**src/rtl/program_loader_if.sv**
```systemverilog
// Byte-stream handshake, RAM write port and CPU status lines for program_loader.
// The loader uses the master modport; the stream source and RAM side use slave.
interface program_loader_if #(
  parameter int ADDR_W = 16
) ();
  logic              start;
  logic [7:0]        byte_in;
  logic              byte_valid;
  logic              byte_ready;
  logic [ADDR_W-1:0] address;
  logic [15:0]       data;
  logic              data_oe;
  logic              ram_en;
  logic              rw;
  logic              halt;
  logic              done;
  logic              error;

  modport master (
    input  start, byte_in, byte_valid,
    output byte_ready, address, data, data_oe, ram_en, rw, halt, done, error
  );

  modport slave (
    output start, byte_in, byte_valid,
    input  byte_ready, address, data, data_oe, ram_en, rw, halt, done, error
  );
endinterface

```
**src/rtl/program_loader.sv**
```systemverilog
// Boot loader for the BatAmateur CPU: receives a length-prefixed, XOR-checksummed
// byte stream, writes the 16-bit words into RAM and releases HALT on success.
module program_loader #(
  parameter int                ADDR_W    = 16,
  parameter logic [ADDR_W-1:0] BASE_ADDR = '0,
  parameter int                MAX_WORDS = 4096,
  parameter int                TIMEOUT   = 65535
) (
  input logic               clk,
  input logic               rst_n,
  program_loader_if.master  bus
);

  localparam int TW = $clog2(TIMEOUT + 1);

  typedef enum logic [3:0] {
    S_IDLE, S_LEN_HI, S_LEN_LO, S_DAT_HI, S_DAT_LO,
    S_WRITE, S_CHECK, S_DONE, S_ERR
  } state_t;

  state_t          state, state_next;
  logic [15:0]     len;
  logic [15:0]     idx;
  logic [7:0]      hi_buf;
  logic [7:0]      chk;
  logic [TW-1:0]   tcnt;

  logic            accept;
  logic            start_ok;
  logic            timeout_hit;
  logic [15:0]     len_word;
  logic [15:0]     idx_inc;

  assign bus.byte_ready = state inside {S_LEN_HI, S_LEN_LO, S_DAT_HI, S_DAT_LO, S_CHECK};
  assign accept         = bus.byte_valid && bus.byte_ready;
  assign start_ok       = bus.start && (state inside {S_IDLE, S_DONE, S_ERR});
  assign timeout_hit    = bus.byte_ready && !accept && (tcnt == TW'(TIMEOUT - 1));
  assign len_word       = {len[15:8], bus.byte_in};
  assign idx_inc        = idx + 16'd1;

  always_ff @(posedge clk or negedge rst_n) begin
    if (!rst_n) state <= S_IDLE;
    else        state <= state_next;
  end

  always_comb begin
    state_next = state;
    case (state)
      S_IDLE, S_DONE, S_ERR: if (bus.start) state_next = S_LEN_HI;
      S_LEN_HI: if (accept) state_next = S_LEN_LO;
      S_LEN_LO: begin
        if (accept) begin
          if (len_word == 16'd0)                  state_next = S_CHECK;
          else if (len_word > 16'(MAX_WORDS))     state_next = S_ERR;
          else                                    state_next = S_DAT_HI;
        end
      end
      S_DAT_HI: if (accept) state_next = S_DAT_LO;
      S_DAT_LO: if (accept) state_next = S_WRITE;
      S_WRITE:  state_next = (idx_inc == len) ? S_CHECK : S_DAT_HI;
      S_CHECK:  if (accept) state_next = (bus.byte_in == chk) ? S_DONE : S_ERR;
      default:  state_next = S_IDLE;
    endcase
    if (timeout_hit) state_next = S_ERR;
  end

  // Idle counter only runs while a byte is awaited, so it stays frozen in WRITE.
  always_ff @(posedge clk or negedge rst_n) begin
    if (!rst_n) begin
      len    <= '0;
      idx    <= '0;
      hi_buf <= '0;
      chk    <= '0;
      tcnt   <= '0;
    end else begin
      if (start_ok) begin
        chk  <= '0;
        idx  <= '0;
        tcnt <= '0;
      end else if (accept) begin
        chk  <= chk ^ bus.byte_in;
        tcnt <= '0;
      end else if (bus.byte_ready) begin
        tcnt <= tcnt + TW'(1);
      end
      if (accept && state == S_LEN_HI) len[15:8] <= bus.byte_in;
      if (accept && state == S_LEN_LO) len[7:0]  <= bus.byte_in;
      if (accept && state == S_DAT_HI) hi_buf    <= bus.byte_in;
      if (state == S_WRITE)            idx       <= idx_inc;
    end
  end

  // Strobes are registered and zero outside WRITE because the top ORs them with the CPU bus.
  always_ff @(posedge clk or negedge rst_n) begin
    if (!rst_n) begin
      bus.ram_en  <= 1'b0;
      bus.rw      <= 1'b0;
      bus.data_oe <= 1'b0;
      bus.address <= '0;
      bus.data    <= '0;
      bus.halt    <= 1'b0;
      bus.done    <= 1'b0;
      bus.error   <= 1'b0;
    end else begin
      if (state_next == S_WRITE) begin
        bus.ram_en  <= 1'b1;
        bus.rw      <= 1'b1;
        bus.data_oe <= 1'b1;
        bus.address <= BASE_ADDR + ADDR_W'(idx);
        bus.data    <= {hi_buf, bus.byte_in};
      end else begin
        bus.ram_en  <= 1'b0;
        bus.rw      <= 1'b0;
        bus.data_oe <= 1'b0;
        bus.address <= '0;
        bus.data    <= '0;
      end
      bus.halt  <= !(state_next inside {S_IDLE, S_DONE});
      bus.done  <= (state_next == S_DONE);
      bus.error <= (state_next == S_ERR);
    end
  end

endmodule

```
**src/flat_wrapper.sv**
```systemverilog
// flat-port wrapper written by rule: the top's interface ports become plain ports
module program_loader_flat 
#(
  parameter int                ADDR_W    = 16,
  parameter logic [ADDR_W-1:0] BASE_ADDR = '0,
  parameter int                MAX_WORDS = 4096,
  parameter int                TIMEOUT   = 65535
)
  (clk, rst_n, bus_start, bus_byte_in, bus_byte_valid, bus_byte_ready, bus_address, bus_data, bus_data_oe, bus_ram_en, bus_rw, bus_halt, bus_done, bus_error);
  program_loader_if #(.ADDR_W(ADDR_W)) bus_i ();
  input logic clk;
  input logic rst_n;
  input wire logic [$bits(bus_i.start)-1:0] bus_start;
  input wire logic [$bits(bus_i.byte_in)-1:0] bus_byte_in;
  input wire logic [$bits(bus_i.byte_valid)-1:0] bus_byte_valid;
  output wire logic [$bits(bus_i.byte_ready)-1:0] bus_byte_ready;
  output wire logic [$bits(bus_i.address)-1:0] bus_address;
  output wire logic [$bits(bus_i.data)-1:0] bus_data;
  output wire logic [$bits(bus_i.data_oe)-1:0] bus_data_oe;
  output wire logic [$bits(bus_i.ram_en)-1:0] bus_ram_en;
  output wire logic [$bits(bus_i.rw)-1:0] bus_rw;
  output wire logic [$bits(bus_i.halt)-1:0] bus_halt;
  output wire logic [$bits(bus_i.done)-1:0] bus_done;
  output wire logic [$bits(bus_i.error)-1:0] bus_error;
  assign bus_i.start = bus_start;
  assign bus_i.byte_in = bus_byte_in;
  assign bus_i.byte_valid = bus_byte_valid;
  assign bus_byte_ready = bus_i.byte_ready;
  assign bus_address = bus_i.address;
  assign bus_data = bus_i.data;
  assign bus_data_oe = bus_i.data_oe;
  assign bus_ram_en = bus_i.ram_en;
  assign bus_rw = bus_i.rw;
  assign bus_halt = bus_i.halt;
  assign bus_done = bus_i.done;
  assign bus_error = bus_i.error;
  program_loader #(.ADDR_W(ADDR_W), .BASE_ADDR(BASE_ADDR), .MAX_WORDS(MAX_WORDS), .TIMEOUT(TIMEOUT)) u_core (.clk(clk), .rst_n(rst_n), .bus(bus_i));
endmodule
```
**config.mk**
```make
export PLATFORM = ihp-sg13g2
export DESIGN_NAME = program_loader_flat
export DESIGN_NICKNAME = d
export VERILOG_FILES = /design/src/rtl/program_loader_if.sv /design/src/rtl/program_loader.sv /design/src/flat_wrapper.sv
export SDC_FILE = /design/constraint.sdc
export NUM_CORES = 1
export LEC_CHECK = 0
export ABC_CLOCK_PERIOD_IN_PS = 3050
export BUFFER_PORTS_ARGS = -buffer_cell sg13g2_buf_2
export CORE_MARGIN = 24
export CORE_UTILIZATION = 51
export CTS_CLUSTER_DIAMETER = 200
export DETAILED_ROUTE_END_ITERATION = 12
export PLACE_DENSITY = 0.72
export SKIP_CTS_REPAIR_TIMING = 1
export SLEW_MARGIN = 20
export SYNTH_ARGS = -nofsm -noshare
export SYNTH_HDL_FRONTEND = slang
export SYNTH_SLANG_ARGS = --single-unit
```
**constraint.sdc**
```tcl
create_clock -name clk -period 3.05 [get_ports clk]
set_input_delay 0.61 -clock clk [delete_from_list [all_inputs] [get_ports clk]]
set_output_delay 0.61 -clock clk [all_outputs]
set_load 0.03 [all_outputs]
```
==> reports/metrics.yaml, run 1 <==
timing:
  final.setup.tns_ns: 0
  finalHoldViolations: 0
  fin_ws_ns: 1.25
  finalCritPeriodShare_pct: 59.1
  fin_crit_ns: 1.80
  clock_skew_ns: 0.00641
  max_freq_mhz: 555
  slew_headroom_pct: 70.9
  slew_violations: 0
  drv_fanout: 1
  rsz0062_at_grt: "false"
  worstMarginPinSlew_ns: 0.729
  setup_viol: 0
layout:
  fillCellCount: 957
  multiInputGateArea_um2: 3870
  drive_gt1_share_pct: 11.8
  fin_nets: 615
  layout_common_cells: "dfrbpq_1 (103), buf_2 (50), o21ai_1 (47)"
  diodes: 0
  final_core_util_pct: 56.6
  fin_area_um2: 10200
  final_common_cell: "dfrbpq_1"
  regArea_um2: 5050
  syn_to_final_growth_pct: 6.88
place:
  gp_congestion: 0.532
  portBuffers: 50
  hpwl_um: 12700
  dpl-instance-area_um2: 9800
  pre_cts_slack_ns: 1.11
hold_path:
  hold_class: "reg -> reg"
critical_path:
  crit_path_frequent_cell: "nand4_1"
  critPathBufInv: 0
  slowest_delay_ns: 0.39
  start_kind: "flip-flop"
  cp_slowest_cell: "nor3_1"
  worstPathArrival_ns: 2.03
  cp-end-kind: "flip-flop"
  cp.required_ns: 3.27
  crit_type: "reg -> reg"
  path_max_fanout: 8
  path_cells: "nand4_1 -> nor3_1 -> mux2_1 -> a22oi_1 -> nand4_1 -> a21o_1"
  critical-path-top-delay-family: "simple AND/OR/NAND/NOR gates"
grt:
  gr-total-overflow: 0
  grt_use_total_pct: 6.71
  grt_pass1_wl_um: 26700
  grt_max_degree: 17
  antenna_found_initial: 0
  first_global_vias: 4064
die:
  rows: 35
  core_um2: 18100
  die_h_um: 185
  dieArea_um2: 34200
  tap_cells: 0
  start_util_pct: 52.9
  io_pins: 51
  die_w_um: 185
yosys:
  netlist_area_um2: 9580
  syn_area_per_cell_um2: 17.6
  ys_top_cells_by_area: "dfrbpq_1 (53%), mux2_1 (4.5%), o21ai_1 (4.5%), and2_1 (3.3%), nor2_1 (3.3%)"
  ys_seq_area_share_pct: 52.7
  netlist_instances: 543
  synth_fp_nets: 555
  yosysUniqueCellTypes: 30
  ys_ff_latch: 103
  synth_warnings: 1
  yosys.area.top_type_share_pct: 52.7
  netlist.top_cell.by_area: "dfrbpq_1"
power:
  total_power_mw: 4.02
  leakagePower_nw: 544
  pwr_density_cell_nw_per_um2: 393
  vdd_drop_max_mv: 3.80
drt:
  vias_per_cell: 6.60
  firstDrtPassIters: 5
  drc: 0
  drtIter0Drc: 249
  wl_per_cell_um: 27.2
  ant_nets: 0
  vias: 4023
  routed_wl_um: 16600
clocking:
  clkTransAtPathRegs_ns: 0.04
  htree_levels: 4
  clockRootBuffer: "buf_4"
  clock_latency_ns: 0.34
  cts_sinks: 103
  cts.path.max_buffers: 2
  cts_made_buffers: 17
  cts_tree: "done"
job:
  cap_violations: 0
run_status:
  outcome: "finished, violations left"
  violations: "fanout limit"
-- synth_stat cells (all sizes together) --
cell,number
dfrbpq,103
buf,54
o21ai,47
nor2,45
nand2,36
and2,35
mux2,24
nand3,21
nand4,21
xor2,21
nor3,20
a21oi,18
inv,18
xnor2,18
nor4,13
nand2b,7
nand3b,7
and4,6
or3,6
a21o,5
a22oi,5
a221oi,4
and3,4
or2,4
or4,1
-- worst paths after layout --
check / from / endpoint / slack, ns / cells after the start
setup / recovery: u_core.idx[3] / u_core.state[0] / 1.25 / 6
hold / removal: u_core.hi_buf[4] / u_core.bus.data[12] / 0.28 / 1
setup reg to reg: u_core.idx[3] / u_core.state[0] / 1.25 / 6
hold reg to reg: u_core.hi_buf[4] / u_core.bus.data[12] / 0.28 / 1
max in group asynchronous: rst_n / u_core.bus.data[11] / 1.75 / 4
min in group asynchronous: rst_n / u_core.tcnt[13] / 0.69 / 2
-- power by group --
part / internal [mW] / switching, mW / total [mW]
combinational: 0.395 / 0.536 / 0.931
sequential: 2.20 / 0.157 / 2.36
clock: 0.405 / 0.329 / 0.735
total: 3.00 / 1.02 / 4.02
-- registers in the layout (all words and copies together) (netlist names), 3 cells and up --
register,flops
u_core.state,3
u_core.len,16
u_core.bus.address,16
u_core.idx,16
u_core.bus.data,16
u_core.chk,8
u_core.hi_buf,8
u_core.tcnt,16
-- metrics by stage --
stage / std cells / hold WS, ns
3_3_place_gp: 584 / 0.272
4_1_cts: 610 / 0.272
6_report: 610 / 0.279
2_1_floorplan: 543 / 0.254
3_5_place_dp: 584 / 0.268
5_1_grt: 610 / 0.293
-- routing by layer --
metal / vias up / global-route usage, % / wire [um]
Metal5: - / 0 / 15
Metal4: 2 / 0 / 612
Metal3: 115 / 10.2 / 7320
Metal1: 2064 / - / -
Metal2: 1842 / 17.4 / 8630
-- cell type report --
class	instances	area share (%)
Inverter	18	0.957
Sequential cell	103	49.3
Clock inverter	9	0.479
Multi-Input combinational cell	368	37.8
Clock buffer	17	3.83
Timing Repair Buffer	95	7.62
-- cell families after synthesis --
kind of cell	count (synthesis)	share of synthesized area, %
buffers and inverters	72	6.90
AO/OA/AOI/OAI	79	7.99
multiplexers	24	4.55
AND/OR/NAND/NOR	226	22.0
flip-flops	103	52.7
XOR/XNOR	39	5.91
Power figures use the tool's default switching activity.
==> run 2: changes to the inputs <==
ABC_CLOCK_PERIOD_IN_PS = 1600   (was 3050)
PLACE_DENSITY = 0.75   (was 0.72)
clock period = 1.6 ns   (was 3.05 ns; I/O delays follow)
==> reports/metrics.yaml, run 2 (synthesized netlist as in run 1, its figures left out) <==
run_status:
  outcome: "finished, violations left"
  violations: "fanout limit"
drt:
  vias: 4295  # +6.8%
  drtIter0Drc: 213  # -14%
  routed_wl_um: 18100  # +9.0%
  drc: 0  # unchanged
  vias_per_cell: 6.63  # +0.50%
  ant_nets: 0  # unchanged
  wl_per_cell_um: 27.9  # +2.6%
  firstDrtPassIters: 4  # -1
die:
  tap_cells: 0  # unchanged
  die_h_um: 185  # unchanged
  rows: 35  # unchanged
  start_util_pct: 52.9  # unchanged
  die_w_um: 185  # unchanged
  core_um2: 18100  # unchanged
  dieArea_um2: 34200  # unchanged
  io_pins: 51  # unchanged
power:
  swShare_pct: 25.9  # +0.53 points
  power_frac_seq_pct: 58.0  # -0.6 points
  p_sw_mw: 2.02  # +97%
  vdd_drop_max_mv: 7.69  # +100%
  intPower_mw: 5.75  # +92%
  clock_power_share_pct: 18.1  # -0.2 points
  leakagePower_nw: 532  # -2.2%
  total_power_mw: 7.77  # +93%
  pwr-share-comb_pct: 24.0  # +0.9 points
  pwr_density_cell_nw_per_um2: 738  # +88%
timing:
  max_freq_mhz: 665  # +20%
  rsz0062_at_grt: "false"
  finalCritPeriodShare_pct: 93.9  # +35 points
  worstMarginPinSlew_ns: 0.245  # -0.485 ns
  slew_violations: 0  # unchanged
  slew_headroom_pct: 90.2  # +19 points
  fin_crit_ns: 1.50  # -0.299 ns
  drv_fanout: 1  # unchanged
  finalHoldViolations: 0  # unchanged
  setup_viol: 0  # unchanged
  clock_skew_ns: 0.00813  # +0.00172 ns
  final.setup.tns_ns: 0  # unchanged
layout:
  syn_to_final_growth_pct: 9.98
  layout_common_cells: "dfrbpq_1 (103), buf_1 (76), buf_2 (56)"
  diodes: 0  # unchanged
  drive_gt1_share_pct: 12.3  # +0.54 points
  fin_nets: 653  # +6.2%
  final_common_cell: "dfrbpq_1"
clocking:
  cts.path.max_buffers: 2  # unchanged
  clkTransAtPathRegs_ns: 0.04  # about the same
  clockRootBuffer: "buf_4"
  cts_made_buffers: 17  # unchanged
  cts_tree: "done"
  htree_levels: 4  # unchanged
  cts_sinks: 103  # unchanged
  clock_latency_ns: 0.34  # about the same
grt:
  metal3_usage_pct: 10.9  # +0.64 points
  grt_max_degree: 17  # unchanged
  gr-total-overflow: 0  # unchanged
  grt_pass1_wl_um: 28500  # +6.6%
  metal4_usage_pct: 0.489  # +0.49 points
  grt_use_total_pct: 7.23  # +0.52 points
  first_global_vias: 4304  # +5.9%
  grt_use_metal2_pct: 18.5  # +1.0 points
  antenna_found_initial: 0  # unchanged
  grt.busiest_layer: "Metal2"
critical_path:
  r2r_slack_ns: 0.1  # -1.15 ns
  crit_type: "reg -> reg"
  critical_path.endpoint: "u_core.state[2]"
  path_max_fanout: 7  # -1
  reg2regPathDepth: 7  # +1
  r2r-end: "u_core.state[2]"
  path_cells: "buf_1 -> xnor2_1 -> and4_1 -> o21ai_1 -> a221oi_1 -> nand4_1 -> o21ai_1"
  cp.depth: 7  # +1
  regToRegStartpoint: "u_core.idx[2]"
  cp_slowest_cell: "nand4_1"
  crit_start: "u_core.idx[2]"
  start_kind: "flip-flop"
  critPathBufInv: 1  # +1
  crit_path_frequent_cell: "o21ai_1"
  cp.required_ns: 1.79  # -1.48 ns
  cp-end-kind: "flip-flop"
  slowest_delay_ns: 0.23  # -0.16 ns
  critical-path-top-delay-family: "compound AO/OA/AOI/OAI gates"
  worstPathArrival_ns: 1.69  # -0.34 ns
job:
  cap_violations: 0  # unchanged
place:
  hpwl_um: 14000  # +10%
  gp_congestion: 0.531  # -0.24%
  portBuffers: 50  # unchanged
hold_path:
  hold_class: "in -> async"
## run 2: power by group through the flow
stage | clock [mW] | sequential [mW] | combinational, mW
after floorplan | 0 | 4.46 | 1.43
after global placement | 0 | 4.53 | 1.77
after detailed placement | 0 | 4.54 | 1.83
after CTS | 1.44 | 4.51 | 1.85
after global routing | 1.53 | 4.56 | 2.04
final | 1.40 | 4.51 | 1.86
## run 2: how the worst min path moves through the flow
stage,start,endpoint,cells past startpoint
after floorplan,u_core.hi_buf[2],u_core.bus.data[10],1
final,rst_n,u_core.hi_buf[6],1
after detailed placement,u_core.hi_buf[4],u_core.bus.data[12],1
after global routing,rst_n,u_core.hi_buf[6],1
after global placement,u_core.hi_buf[5],u_core.bus.data[13],1
after CTS,rst_n,u_core.hi_buf[6],1
## run 2: per-stage QoR
stage	util [%]	setup WS [ns]	hold slack, ns	std cells	area (um2)
2_1_floorplan	-	0.170	0.254	543	9580
3_3_place_gp	55.6	0.0893	0.265	619	10100
3_5_place_dp	55.6	0.0558	0.266	619	10100
4_1_cts	58.0	0.0851	0.189	645	10500
5_1_grt	58.2	0.000294	0.182	648	10500
6_report	58.2	0.0972	0.202	648	10500
## run 2: metal layers
metal,wire [um],share of wire (%)
Metal5,20,0.11
Metal4,824,4.6
Metal3,7610,42
Metal2,9630,53
## run 2: layout make-up
type	instances	area (um2)
sequential	103	5050
clock buffer	17	392
inverter	18	98.0
clock inverter	9	49.0
multi-input combinational	368	3880
timing repair buffer	133	1070
fill	926	7560
==> run 3: changes to the inputs <==
ABC_AREA = 1   (was not set)
PLACE_DENSITY = 0.76   (was 0.75)
==> reports/metrics.yaml, run 3 <==
layout:
  diodes: 0  # unchanged
  drive_gt1_share_pct: 20.1  # +7.8 points
  multiInputGateArea_um2: 3240  # -16%
  syn_to_final_growth_pct: 20.8
  fin_nets: 720  # +10%
  regArea_um2: 5060  # +0.22%
  final_common_cell: "buf_1"
  fin_area_um2: 10500  # about the same
  fillCellCount: 805  # -13%
  layout_common_cells: "buf_1 (117), dfrbpq_1 (97), nor2_1 (73)"
critical_path:
  r2r-end: "u_core.bus.halt"
  start_kind: "flip-flop"
  r2r_slack_ns: -0.33  # -0.43 ns
  cp_slowest_cell: "dfrbpq_2"
  cp.required_ns: 1.83  # +0.04 ns
  slowest_delay_ns: 0.20  # -0.03 ns
  critPathBufInv: 1  # unchanged
  critical-path-top-delay-family: "simple AND/OR/NAND/NOR gates"
  cp-end-kind: "flip-flop"
  worstPathArrival_ns: 2.16  # +0.47 ns
  regToRegStartpoint: "u_core.idx[1]"
  crit_type: "reg -> reg"
  crit_path_frequent_cell: "nand2_1"
  path_cells: "buf_2 -> nand4_1 -> nand2_1 -> nand2_2 -> nand2_1 -> nand2_1 -> nor2_2 -> nand2_1 -> nor2_2 -> nand2_2 -> nor2_2 -> nand2_1 -> nor2_2 -> nand3_1 -> nor2_2 -> nand3_1 -> nand2_1 -> nand2_2 -> nand2_2 -> nor2b_2 -> nor2b_2"
  reg2regPathDepth: 21  # +14
  path_max_fanout: 4  # -3
yosys:
  yosys.area.top_type_share_pct: 57.9  # +5.2 points
  synth_warnings: 1  # unchanged
  ys_top_cells_by_area: "dfrbpq_1 (58%), nand2_1 (7.3%), nor2_1 (6.4%), inv_1 (3.8%), o21ai_1 (3.4%)"
  synth_mux_area_share_pct: 0  # -4.5 points
  ys_seq_area_share_pct: 57.9  # +5.2 points
  synth.most_common_cell: "dfrbpq_1"
  synth_compound_area_share_pct: 6.62  # -1.4 points
  synth_comb_area_leader: "simple AND/OR/NAND/NOR gates"
  netlist_instances: 535  # -1.5%
  ys_top_cells_by_count: "dfrbpq_1 (103), nand2_1 (88), nor2_1 (77), inv_1 (61), o21ai_1 (33)"
  syn_area_per_cell_um2: 16.3  # -7.6%
  synthSimpleGateAreaFrac_pct: 25.5  # +3.5 points
  synth_fp_nets: 547  # -1.4%
  synth_xor_area_share_pct: 3.66  # -2.2 points
  synth_ff_type: "dfrbpq_1"
  netlist.top_cell.by_area: "dfrbpq_1"
  netlist_area_um2: 8720  # -9.0%
  yosysUniqueCellTypes: 26  # -13%
  ys_ff_latch: 103  # unchanged
timing:
  drv_fanout: 1  # unchanged
  max_freq_mhz: 519  # -22%
  clock_skew_ns: 0.00452  # -0.00361 ns
  slew_headroom_pct: 89.0  # -1.3 points
  rsz0062_at_grt: "true"
  worstMarginPinSlew_ns: 0.277  # +0.0320 ns
  fin_crit_ns: 1.93  # +0.425 ns
  slew_violations: 0  # unchanged
  setup_viol: 4  # +4
  final.setup.tns_ns: -1.19  # -1.19 ns
  finalCritPeriodShare_pct: 121  # +27 points
  finalHoldViolations: 0  # unchanged
  fin_ws_ns: -0.328  # -0.425 ns
drt:
  drc: 0  # unchanged
  wl_per_cell_um: 22.7  # -19%
  routed_wl_um: 16400  # -9.3%
  vias_per_cell: 5.69  # -14%
  firstDrtPassIters: 4  # unchanged
  ant_nets: 0  # unchanged
  vias: 4105  # -4.4%
  drtIter0Drc: 207  # -2.8%
hold_path:
  hold_class: "in -> reg"
  hold_end: "u_core.len[15]"
  hp-start: "bus_byte_in[7]"
  whs_path_depth: 3
power:
  leakagePower_nw: 419  # -21%
  intPower_mw: 5.62  # -2.4%
  vdd_drop_max_mv: 10.1  # +31%
  clock_power_share_pct: 19.7  # +1.6 points
  pwr_density_cell_nw_per_um2: 703  # -4.8%
  power_frac_seq_pct: 59.2  # +1.2 points
  swShare_pct: 24.1  # -1.9 points
  pwr-share-comb_pct: 21.1  # -2.9 points
  p_sw_mw: 1.78  # -12%
clocking:
  clock_latency_ns: 0.34  # about the same
  clkTransAtPathRegs_ns: 0.04  # about the same
  cts_made_buffers: 17  # unchanged
  cts_sinks: 103  # unchanged
  cts.path.max_buffers: 2  # unchanged
  clockRootBuffer: "buf_4"
  htree_levels: 4  # unchanged
  cts_tree: "done"
die:
  tap_cells: 0  # unchanged
  core_um2: 16300  # -10%
  die_h_um: 179  # -3.4%
  rows: 33  # -5.7%
  dieArea_um2: 32000  # -6.7%
  io_pins: 51  # unchanged
  start_util_pct: 53.5  # +0.62 points
  die_w_um: 179  # -3.4%
grt:
  gr-total-overflow: 0  # unchanged
  first_global_vias: 4070  # -5.4%
  grt_max_degree: 17  # unchanged
  antenna_found_initial: 0  # unchanged
  grt_use_total_pct: 6.89  # -0.34 points
  grt_pass1_wl_um: 25200  # -11%
run_status:
  outcome: "finished, violations left"
  violations: "fanout limit, setup timing"
place:
  gp_congestion: 0.462  # -13%
  hpwl_um: 12400  # -12%
  portBuffers: 50  # unchanged
  dpl-instance-area_um2: 9780  # -2.8%
job:
  cap_violations: 0  # unchanged
==> run 3: changes by cell type after synthesis, moves of 16 or more <==
cell / delta
buf_1: -16
and2_1: -34
nand2_1: +52
inv_1: +43
nor2_1: +34
mux2_1: -24
==> run 3: layer usage <==
layer   wire length [um]  GRT usage [%]  up-vias  part of all wire (%)
Metal2              9500           18.6     1865                    58
Metal3              6400           9.84       84                    39
Metal5                 0              0        -                     0
Metal4               490          0.199        0                   3.0
Metal1                 -              -     2156                     -
==> run 3: kinds of logic (layout without fill, tap and decap cells) <==
kind of cell,Yosys count,after routing
AOI/OAI and AO/OA,63,63
xor gates and xnor gates,22,22
buffers and inverters,81,267
DFF,103,103
and+or+nand+nor,266,266
==> run 3: worst register-to-register path: cells and delay by family, from the launching register on <==
kind	cells	stage delay [ns]
AND/OR/NAND/NOR	20	1.52
flip-flops	1	0.20
buffers and inverters	1	0.09
==> run 3: power by group through the flow <==
stage	Sequential [mW]	Clock (mW)	Combinational, mW
6_report	4.38	1.46	1.56
5_1_grt	4.42	1.57	1.74
4_1_cts	4.36	1.47	1.47
3_5_place_dp	4.40	0	1.46
3_3_place_gp	4.39	0	1.40
2_1_floorplan	4.38	0	1.04
==> run 3: layout make-up <==
cell class / count / share of cell area, %
clock buffers: 23 / 4.14
clock inverters: 9 / 0.465
multi-input cells: 351 / 30.8
inverters: 63 / 3.48
repair buffers: 172 / 13.1
flip-flops and latches: 103 / 48.0
==> run 3: how the worst max path moves through the flow <==
stage                   from               to  slack [ns]  depth (start not counted)
3_5_place_dp   u_core.idx[0]  u_core.bus.halt       -0.26                         21
4_1_cts        u_core.idx[0]  u_core.bus.halt       -0.29                         21
3_3_place_gp   u_core.idx[0]  u_core.bus.halt       -0.19                         21
6_report       u_core.idx[1]  u_core.bus.halt       -0.33                         21
5_1_grt        u_core.idx[1]  u_core.state[2]       -0.49                         20
2_1_floorplan  u_core.idx[0]  u_core.bus.halt       -0.16                         14
==> run 3: stage by stage <==
| stage | instances | power (mW) | hold slack (ns) | setup slack [ns] | utilization (%) |
|---|---|---|---|---|---|
| global placement | 671 | 5.79 | 0.263 | -0.186 | 60.0 |
| CTS | 703 | 7.31 | 0.178 | -0.287 | 63.0 |
| finish | 721 | 7.40 | 0.189 | -0.328 | 64.7 |
| floorplan | 535 | 5.42 | 0.258 | -0.164 | - |
| detailed placement | 671 | 5.86 | 0.270 | -0.257 | 60.0 |
| global route | 721 | 7.72 | 0.170 | -0.490 | 64.7 |
